===== src/rtl/meta_sync_pkg.sv =====
// Shared types and helpers for the metastability synchroniser and debounce filter.
// Holds the per-channel filter state encoding and the qualify-counter sizing rule.
package meta_sync_pkg;

  typedef enum logic {
    STABLE  = 1'b0,
    QUALIFY = 1'b1
  } filt_state_t;

  // Sized so that the counter can hold FILT_CYCLES without wrapping.
  function automatic int cnt_width(input int filt_cycles);
    return $clog2(filt_cycles + 1);
  endfunction

endpackage


===== src/rtl/meta_sync_filter_ch.sv =====
// One bit line: plain flop synchroniser chain, persistence filter and registered edge pulses.
// The filter only accepts a new level after it has been seen for FILT_CYCLES consecutive cycles.
module meta_sync_filter_ch
  import meta_sync_pkg::*;
#(
  parameter int   N_STAGE     = 2,
  parameter int   FILT_CYCLES = 4,
  parameter logic RST_VAL     = 1'b0
) (
  input  logic i_clk,
  input  logic i_rst,
  input  logic i_async,
  output logic o_sync,
  output logic o_rise,
  output logic o_fall
);

  localparam int               CNT_W    = cnt_width(FILT_CYCLES);
  localparam logic [CNT_W-1:0] CNT_LAST = CNT_W'(FILT_CYCLES - 1);

  logic [N_STAGE-1:0] sync_q;
  logic               sync_s;
  filt_state_t        state_q;
  filt_state_t        state_d;
  logic [CNT_W-1:0]   cnt_q;
  logic [CNT_W-1:0]   cnt_d;
  logic               level_d;

  assign sync_s = sync_q[N_STAGE-1];

  always_ff @(posedge i_clk) begin
    if (i_rst) begin
      sync_q  <= {N_STAGE{RST_VAL}};
      state_q <= STABLE;
      cnt_q   <= '0;
      o_sync  <= RST_VAL;
      o_rise  <= 1'b0;
      o_fall  <= 1'b0;
    end else begin
      sync_q  <= {sync_q[N_STAGE-2:0], i_async};
      state_q <= state_d;
      cnt_q   <= cnt_d;
      o_sync  <= level_d;
      o_rise  <= level_d & ~o_sync;
      o_fall  <= ~level_d & o_sync;
    end
  end

  // cnt_q counts mismatch cycles already seen; the edge that would complete
  // FILT_CYCLES of them commits the new level instead of counting further.
  always_comb begin
    state_d = state_q;
    cnt_d   = cnt_q;
    level_d = o_sync;
    case (state_q)
      STABLE: begin
        cnt_d = '0;
        if (sync_s != o_sync) begin
          if (FILT_CYCLES == 1) begin
            level_d = sync_s;
          end else begin
            state_d = QUALIFY;
            cnt_d   = CNT_W'(1);
          end
        end
      end
      QUALIFY: begin
        if (sync_s == o_sync) begin
          state_d = STABLE;
          cnt_d   = '0;
        end else if (cnt_q < CNT_LAST) begin
          cnt_d = cnt_q + CNT_W'(1);
        end else begin
          level_d = sync_s;
          state_d = STABLE;
          cnt_d   = '0;
        end
      end
      default: begin
        state_d = STABLE;
        cnt_d   = '0;
      end
    endcase
  end

endmodule


===== src/rtl/meta_sync_filter.sv =====
// Multi-channel synchroniser/debouncer: N_WIDTH fully independent copies of the channel block.
// Illegal parameter values are rejected at elaboration time.
module meta_sync_filter
  import meta_sync_pkg::*;
#(
  parameter int                 N_STAGE     = 2,
  parameter int                 N_WIDTH     = 1,
  parameter int                 FILT_CYCLES = 4,
  parameter logic [N_WIDTH-1:0] RST_VAL     = '0
) (
  input  logic               i_clk,
  input  logic               i_rst,
  input  logic [N_WIDTH-1:0] i_async,
  output logic [N_WIDTH-1:0] o_sync,
  output logic [N_WIDTH-1:0] o_rise,
  output logic [N_WIDTH-1:0] o_fall
);

  if (N_STAGE < 2) begin : g_bad_stage
    $error("meta_sync_filter: N_STAGE must be at least 2");
  end

  if (FILT_CYCLES < 1) begin : g_bad_filt
    $error("meta_sync_filter: FILT_CYCLES must be at least 1");
  end

  for (genvar g = 0; g < N_WIDTH; g++) begin : g_ch
    meta_sync_filter_ch #(
      .N_STAGE    (N_STAGE),
      .FILT_CYCLES(FILT_CYCLES),
      .RST_VAL    (RST_VAL[g])
    ) u_ch (
      .i_clk  (i_clk),
      .i_rst  (i_rst),
      .i_async(i_async[g]),
      .o_sync (o_sync[g]),
      .o_rise (o_rise[g]),
      .o_fall (o_fall[g])
    );
  end

endmodule

===== config.mk =====
export PLATFORM = asap7
export DESIGN_NAME = meta_sync_filter
export DESIGN_NICKNAME = d
export VERILOG_FILES = /design/src/rtl/meta_sync_pkg.sv /design/src/rtl/meta_sync_filter_ch.sv /design/src/rtl/meta_sync_filter.sv
export SDC_FILE = /design/constraint.sdc
export NUM_CORES = 1
export LEC_CHECK = 0
export ABC_AREA = 1
export BUFFER_PORTS_ARGS = -buffer_cell BUFx2_ASAP7_75t_R
export CAP_MARGIN = 20
export CORE_AREA = 1 1 5.1 5.3
export CORNER = WC
export CTS_CLUSTER_DIAMETER = 5
export DETAILED_ROUTE_END_ITERATION = 8
export DIE_AREA = 0 0 6.1 6.3
export GPL_ROUTABILITY_DRIVEN = 0
export PLACE_DENSITY_LB_ADDON = 0.25
export SLEW_MARGIN = 20
export SYNTH_ARGS = -nofsm -noshare
export SYNTH_HDL_FRONTEND = slang
export SYNTH_HIERARCHICAL = 1
export SYNTH_MINIMUM_KEEP_SIZE = 0
export SYNTH_SLANG_ARGS = --single-unit

===== constraint.sdc =====
# times in ps, capacitances in fF
create_clock -name i_clk -period 233 [get_ports i_clk]
set_input_delay 0 -clock i_clk [delete_from_list [all_inputs] [get_ports i_clk]]
set_output_delay 0 -clock i_clk [all_outputs]
set_load 5 [all_outputs]

Yosys cells after proc, flatten, opt, wreduce, memory -nomap -nowiden
Cells that the tools add are included.
{ "classes": {"addsub": 1, "mul": 0, "div_mod_pow": 0, "order_cmp": 1, "n_eq_ne": 2, "shifts": 0, "mux": 11, "bitwise": 5, "reduce_logical": 0} }
{ "ops": {"columns": ["operator", "count"], "rows": [
  ["2-to-1 mux 1 bit", 7],
  ["2-to-1 mux 3 bit", 2],
  ["one-hot mux 3 bit (2 select lines)", 1],
  ["adder 3 x 1 -> 3 bit (second input constant)", 1],
  ["< comparator 3 x 2 -> 1 bit (second input constant)", 1],
  ["NOT 1 bit", 3],
  ["AND 1 bit", 2],
  ["one-hot mux 1 bit (2 select lines)", 1],
  ["equality test 1 bit", 1],
  ["inequality test 1 bit", 1]
]} }
{ "totals": {"reg_bits": 9, "latch_bits": 0, "ram_bits": 0, "mem_bits_ro": 0, "in_bits": 3, "out_inout_bits": 3, "elab_cells": 26, "mem_count": 0} }

Depth between registers and ports, before layout
Gate-level depths: netlist of run 1.
{ "depth": {"word_depth": 6, "depth_mapped": 4, "ltp_nobuf": 4} }

Least setup slack after synthesis of run 1
OpenSTA, ideal clock, no wires.
{ "synth_path": {"path_kind": "register to register", "from": "register g_ch[0].u_ch.o_sync", "to": "register g_ch[0].u_ch.o_fall", "setup_ps": 30.0, "arrival_ps": 213.1, "required_ps": 203.0, "path_slack_ps": -10.1, "stages_incl_launch_ff": 3, "n_path_buf": 0, "synth_period_minus_slack_ps": 243.1, "path_cell_list": "DFFHQNx1 > INVx1 > AND4x2"} }
{ "synth_via": {"elab_chain_len": 5, "word_cells_on_any_way": 6, "cone_classes": "eq/ne (1); mux (3); bitwise (2)"} }
{ "synth_rtl": {"columns": ["element", "line", "source"], "rows": [
  ["from (decl)", "meta_sync_filter_ch.sv:13", "output logic o_sync,"],
  ["from (signal assigned)", "meta_sync_filter_ch.sv:43", "o_sync <= level_d;"],
  ["2-to-1 mux 1 bit / equality test 1 bit (equally long branches)", "meta_sync_filter_ch.sv:71, meta_sync_filter_ch.sv:68", null],
  ["2-to-1 mux 1 bit", "meta_sync_filter_ch.sv:68", "if (sync_s == o_sync) begin"],
  ["2-to-1 mux 1 bit", "meta_sync_filter_ch.sv:55", "case (state_q)"],
  ["NOT 1 bit", "meta_sync_filter_ch.sv:45", "o_fall <= ~level_d & o_sync;"],
  ["AND 1 bit *", "meta_sync_filter_ch.sv:45", null],
  ["to (signal assigned)", "meta_sync_filter_ch.sv:45", null],
  ["to (decl)", "meta_sync_filter_ch.sv:15", "output logic o_fall"]
]} }
Every way passes the cells marked *; elsewhere a longest branch is shown, timed or not.
A chain may end at the register's enable or synchronous reset.

Worst setup path after layout of run 1
{ "layout_path": {"from": "register g_ch[0].u_ch.o_sync", "to": "register g_ch[0].u_ch.state_q"} }
{ "layout_via": {"elab_chain_len": 3, "word_cells_on_any_way": 5, "cone_classes": "eq/ne (2); mux (3)"} }
{ "layout_rtl": {"columns": ["element", "line", "source"], "rows": [
  ["equality test 1 bit / inequality test 1 bit (equally long branches)", "meta_sync_filter_ch.sv:68, meta_sync_filter_ch.sv:58", null],
  ["2-to-1 mux 1 bit, on equally long branches", "meta_sync_filter_ch.sv:68, meta_sync_filter_ch.sv:58", null],
  ["one-hot mux 1 bit (2 select lines) *", "meta_sync_filter_ch.sv:55", null],
  ["to (signal assigned)", "meta_sync_filter_ch.sv:41", "state_q <= state_d;"],
  ["to (decl)", "meta_sync_filter_ch.sv:23", "filt_state_t state_q;"]
]} }
Marked as above.

==> flow_metrics.tcl, run 1 <==
set metrics [dict create \
    status "completed" \
    power.total_mw 0.0669 \
    io_buffer_count 5 \
    syn2layout_area_growth_pct 47.3 \
    async_reset_ff_share_pct 0 \
    drtAntennaViolNets 0 \
    startpoint "g_ch[0].u_ch/o_sync" \
    start_util_pct 29.9 \
    drt_pass1_iterations 1 \
    path_class "reg -> reg" \
    final.setup_skew_ps 3.40 \
    synth_top_area_share_pct 53.6 \
    r2r.worst_path.cells 4 \
    wl_m3_um 29 \
    ff2ff_setup_slack_ps 2 \
    dp_slack_ps -3.61 \
    ys.flop_type "DFFHQNx1" \
    grt_max_degree 7 \
    crit_arrival_ps 265 \
    power_density_nw_per_um2 9270 \
    dieHeight_um 6.30 \
    drive_gt1_share_pct 47.2 \
    path_cells "BUFx3 > XOR2x2 > NAND2x2 > AOI21x1" \
    drc 0 \
    hold_viol_final 0 \
    rsz0062_at_grt "true" \
    period_needed_ps 231 \
    drt-total-wl_um 62 \
    leakage_nw 84.2 \
    worst_pin_slew_ps 84.6 \
    setup_violations 0 \
    critical_path_required_ps 267 \
    avgSynthCellArea_um2 0.140 \
    grt_overflow 0 \
    end_kind "register" \
    coreArea_um2 16.4 \
    ys_types 11 \
    wl_m4_um 6 \
    yosys-top-cells-area "DFFHQNx1 54%, AOI21x1 9.5%, NOR2x1 7.1%" \
    cts.sinks 9 \
    diodes 0 \
    clk_pin_slew_worst_paths_ps 25 \
    grt_pass1_vias 332 \
    fin_ws_ps 2.18 \
    reg2reg_from "g_ch[0].u_ch/o_sync" \
    cp-start-kind "register" \
    m2Wirelength_um 24 \
    synth_seq_cells 9 \
    synth_commonest_cells "9 x DFFHQNx1, 7 x INVx1, 4 x AOI21x1, 4 x NOR2x1, 3 x NAND2x1" \
    max_freq_mhz 4330 \
    vias 329 \
    numCtsBuffers 3 \
    pin_count 6 \
    first_iter_violations 0 \
    drv_cap 0 \
    ys_warn_count 33 \
    clk_latency_ps 55 \
    grt_pass1_wl_um 118 \
    die-area_um2 38.4 \
    wl_per_cell_um 0.747 \
    hp-class "in -> reg" \
    cts_root_buf "BUFx2" \
    synthesis.area_um2 4.90 \
    slew_headroom_pct 73.6 \
    r2r_end "g_ch[0].u_ch/state_q" \
    yosys.area.top_type "DFFHQNx1" \
    yosysMostFrequentCell "DFFHQNx1" \
    fin_nets 57 \
    finalMaxSlewViolations 0 \
    rows 15 \
    syn_nets 38 \
    h-tree-depth 1 \
    path_max_fanout 2 \
    fp.dieW_um 6.10 \
    hpwl_um 49.5 \
    clockBufferDepth 2 \
    cts_tree "done" \
    yosysSeqAreaShare_pct 53.6 \
    num-fill-cells 90 \
    min_period_over_period_pct 99.1 \
    timing.critical_path.to "g_ch[0].u_ch/state_q" \
    hold_path.startpoint "i_rst" \
    synth_cells 35 \
    grt_usage_pct 2.52 \
    fin_util_pct 44.0 \
    max_stage_delay_ps 82 \
    routed_via_density 3.96 \
    crit_slowest_cell "DFFHQNx1" \
    ir_worst_vdd_uv 2280 \
]
## worst min path at each step
| stage | endpoint | slack [ps] | cells after the start |
|---|---|---|---|
| final | g_ch[0].u_ch/o_sync | 10 | 4 |
| after floorplan | g_ch[0].u_ch/o_sync | -9 | 1 |
| after CTS | g_ch[0].u_ch/o_sync | 10 | 4 |
| after detailed placement | g_ch[0].u_ch/o_sync | 27 | 2 |
| after global routing | g_ch[0].u_ch/o_sync | 12 | 4 |
| after global placement | g_ch[0].u_ch/o_sync | 27 | 2 |
## where the power goes
group          internal (mW)  leakage, nW  switching (mW)
combinational        0.00234         56.5         0.00250
sequential            0.0367         23.9        0.000657
clock                 0.0135         3.77          0.0112
## cell usage in the layout, fill, tap and decap left out, drive strengths merged
| cell | n |
|---|---|
| XOR2 | 1 |
| TIELO | 1 |
| DFFHQN | 9 |
| NAND3 | 1 |
| AND2 | 2 |
| NAND2 | 3 |
| INV | 7 |
| OAI21 | 1 |
| AOI21 | 4 |
| BUF | 18 |
| AND4 | 2 |
| NOR2 | 4 |
## stage by stage
stage               hold slack (ps)  cell area (um2)  TNS, ps  std cells
finish                         10.4             7.22        0         83
global route                   11.6             7.22    -11.6         83
CTS                            9.72             7.13        0         83
detailed placement             27.0             6.37    -6.52         73
global placement               26.8             6.37        0         73
floorplan                     -8.68             4.91    -9.53         35
## area by class of cell
class                   instances  area [um2]  area share [%]
well taps                      30       0.875            12.1
tie cells                       1      0.0437           0.606
clock buffers                   4       0.292            4.04
repair buffers                 14        1.08            14.9
multi-input cells              18        1.98            27.5
inverters                       7       0.321            4.44
flip-flops and latches          9        2.62            36.4
## cell families (layout without fill, tap and decap cells)
kind of cell | count (synthesis) | count (layout) | synth area share [%]
flip-flops | 9 | 9 | 53.6
other | 1 | 1 | 0.893
AO/OA/AOI/OAI | 5 | 5 | 11.9
buffers and inverters | 7 | 25 | 6.25
AND/OR/NAND/NOR | 12 | 12 | 24.1
XOR/XNOR | 1 | 1 | 3.27
## registers in the layout (all words and copies together), names as in the netlist
signal / flops
g_ch.u_ch/cnt_q: 3
g_ch.u_ch/sync_q: 2
g_ch.u_ch/o_fall: 1
g_ch.u_ch/o_rise: 1
g_ch.u_ch/o_sync: 1
g_ch.u_ch/state_q: 1
## per-layer routing
metal	GRT usage, %	share of wire, %
M6	0	0
M4	2.06	9.7
M2	4.60	39
M7	0	0
M5	1.52	3.2
M3	4.39	47
## critical path: cells and delay by family, from the launching register on
family                 cells  cell delay (ps)
flip-flops                 1               82
XOR/XNOR                   1               55
buffers and inverters      1               35
AO/OA/AOI/OAI              1               19
AND/OR/NAND/NOR            1               18
## repair_timing
item / in CTS / in global routing
pin swaps: 1 / 2
gates resized for setup: 1 / 3
endpoints found under the hold margin: 3 / 0
hold buffers: 4 / 0
setup buffers: 2 / 0
setup endpoints to repair: 3 / 6
No activity file was read; power rests on OpenSTA's default activity.
==> run 2: changes to the inputs <==
--- a/config.mk
+++ b/config.mk
@@ -6,5 +6,5 @@
 export NUM_CORES = 1
 export LEC_CHECK = 0
-export ABC_AREA = 1
+export ABC_AREA = 0
 export BUFFER_PORTS_ARGS = -buffer_cell BUFx2_ASAP7_75t_R
 export CAP_MARGIN = 20
==> constraint.sdc (replaced) <==
# times in ps, capacitances in fF
create_clock -name i_clk -period 233 [get_ports i_clk]
set_input_delay 46.6 -clock i_clk [delete_from_list [all_inputs] [get_ports i_clk]]
set_output_delay 46.6 -clock i_clk [all_outputs]
set_load 5 [all_outputs]
==> run 2 against run 1 <==
Effect of this change: the run now ends with negative setup slack unresolved; setup slack got worse by 32 ps; area after synthesis decreased by 5.4%; critical endpoint is now g_ch[0].u_ch/cnt_q[1]; largest cell class unchanged; combinational power increased by 14%; hold slack got worse by 7.5 ps; fmax decreased by 12%; die area unchanged; flip-flop and latch count unchanged; non-clock buffer count decreased by 2; first-iteration DRC count unchanged.
==> flow_metrics.tcl, run 2 <==
set metrics [dict create \
    status "complete, but fails checks" \
    violations "negative setup slack" \
    fin_hold_ws_ps 2.94 \
    drt-total-wl_um 61 \
    synth_cells 32 \
    layout_commonest_cell "BUFx2" \
    rsz0062_at_grt "true" \
    first_iter_violations 0 \
    ir_worst_vdd_uv 2220 \
    fin_util_pct 40.9 \
    hp-class "in -> reg" \
    final_cell_mix "10 x BUFx2, 9 x DFFHQNx1, 5 x INVx1, 5 x BUFx3, 3 x AND4x1" \
    drtAntennaViolNets 0 \
    io_buffer_count 5 \
    placed_area_um2 6.04 \
    yosysMostFrequentCell "DFFHQNx1" \
    fp.dieW_um 6.10 \
    period_needed_ps 263 \
    final.setup_skew_ps 4.03 \
    fin_ws_ps -29.7 \
    top_register "g_ch.u_ch/cnt_q" \
    rows 15 \
    power_density_nw_per_um2 10200 \
    cp-start-kind "register" \
    wl_per_cell_um 0.792 \
    yosys-top-cells-area "DFFHQNx1 57%, XOR2x2 6.9%, AND4x1 6.6%" \
    synth_seq_cells 9 \
    die-area_um2 38.4 \
    dieHeight_um 6.30 \
    avgSynthCellArea_um2 0.145 \
    synthesis.area_um2 4.64 \
    path_max_fanout 2 \
    grt_usage_pct 2.52 \
    hpwl_um 46.7 \
    worst_pin_slew_ps 69.2 \
    leakage_nw 84.9 \
    largest_reg_flops 3 \
    crit_slowest_cell "DFFHQNx1" \
    drt_pass1_iterations 1 \
    async_reset_ff_share_pct 0 \
    yosys.area.top_type "DFFHQNx1" \
    synth_top_area_share_pct 56.6 \
    syn2layout_area_growth_pct 44.7 \
    min_period_over_period_pct 113 \
    ys_types 13 \
    top_regs "g_ch.u_ch/cnt_q: 3 flops, g_ch.u_ch/sync_q: 2 flops" \
    end_kind "register" \
    drc 0 \
    crit_arrival_ps 300 \
    grt_overflow 0 \
    synth_commonest_cells "9 x DFFHQNx1, 6 x INVx1, 3 x AND4x1" \
    numCtsBuffers 3 \
    critical_path_required_ps 270 \
    drive_gt1_share_pct 51.1 \
    cts_tree "done" \
    diodes 0 \
    syn_nets 35 \
    power.total_mw 0.0686 \
    max_freq_mhz 3810 \
    finalMaxSlewViolations 0 \
    hold_viol_final 0 \
    max_stage_delay_ps 82 \
    h-tree-depth 1 \
    vias 301 \
    path_class "reg -> reg" \
    clk_latency_ps 56 \
    setup_violations 4 \
    pin_count 6 \
    routed_via_density 3.91 \
    ys.flop_type "DFFHQNx1" \
    grt_pass1_vias 296 \
    slew_headroom_pct 78.4 \
    grt_pass1_wl_um 114 \
    finalInstanceArea_um2 6.71 \
    postCtsHoldBufs 0 \
    start_util_pct 28.3 \
    clockBufferDepth 2 \
    coreArea_um2 16.4 \
    grt_max_degree 7 \
    ys_warn_count 33 \
    fin_nets 51 \
    clk_pin_slew_worst_paths_ps 25 \
    dp_slack_ps -7.93 \
    yosysSeqAreaShare_pct 56.6 \
    cts.sinks 9 \
    cts_root_buf "BUFx2" \
    drv_cap 0 \
    path_cells "BUFx2 > XOR2x2 > AND2x2 > AND4x1" \
]
-- run 2: changes by cell type after synthesis, sizes merged, moves of 2 or more --
cell / previous run / this run
AOI21: 4 / 0
NAND2: 3 / 0
NOR2: 4 / 2
OA21: 0 / 2
-- run 2: worst max-delay path: cells and delay by family (launching register included) --
kind,cells,cell delay (ps)
buffers and inverters,1,38
DFF,1,82
and+or+nand+nor,2,76
xor gates and xnor gates,1,49
-- run 2: path summary, 6_finish.rpt --
path / slack, ps / from / cells past startpoint / endpoint
setup / recovery: -30 / g_ch[0].u_ch/o_sync / 4 / g_ch[0].u_ch/cnt_q[1]
hold / removal: 3 / i_rst / 2 / g_ch[0].u_ch/sync_q[1]
setup reg to reg: -30 / g_ch[0].u_ch/o_sync / 4 / g_ch[0].u_ch/cnt_q[1]
hold reg to reg: 73 / g_ch[0].u_ch/sync_q[0] / 1 / g_ch[0].u_ch/sync_q[1]
-- run 2: power breakdown --
| part | internal, mW | switching [mW] | leakage (nW) |
|---|---|---|---|
| logic | 0.00319 | 0.00233 | 57.1 |
| clock network | 0.0135 | 0.0118 | 3.77 |
| registers | 0.0370 | 0.000690 | 24.0 |
| total | 0.0537 | 0.0148 | 84.9 |
-- run 2: per-layer routing --
layer,GRT usage (%),vias up,wire (um)
M5,0.979,0,0
M1,-,129,-
M4,3.10,3,7
M7,0,-,0
M3,4.15,13,27
M2,4.51,156,25
M6,0,0,0
-- run 2: logic make-up after synthesis --
group           share of synthesized area, %
compound gates                          8.81
xor+xnor                                6.92
buf+inv                                 8.81
flops                                   56.6
other cells                            0.943
simple gates                            17.9
-- run 2: per-stage QoR --
stage               instances  TNS [ps]
finish                     77     -78.8
detailed placement         70     -20.0
global route               77      -117
CTS                        77     -76.2
global placement           70     -13.2
floorplan                  32     -38.8
-- run 2: layout make-up --
type | instances | area [um2]
fillers | 86 | 9.70
tie cells | 1 | 0.0437
inverters | 6 | 0.292
well taps | 30 | 0.875
multi-input cells | 15 | 1.56
repair buffers | 12 | 1.02
flip-flops and latches | 9 | 2.62
clock buffers | 4 | 0.292
-- run 2: repair_timing --
item	CTS	global route
endpoints found under the hold margin	0	0
pin swaps	3	0
setup buffers	3	0
gates resized for setup	8	0
setup endpoints to repair	7	6
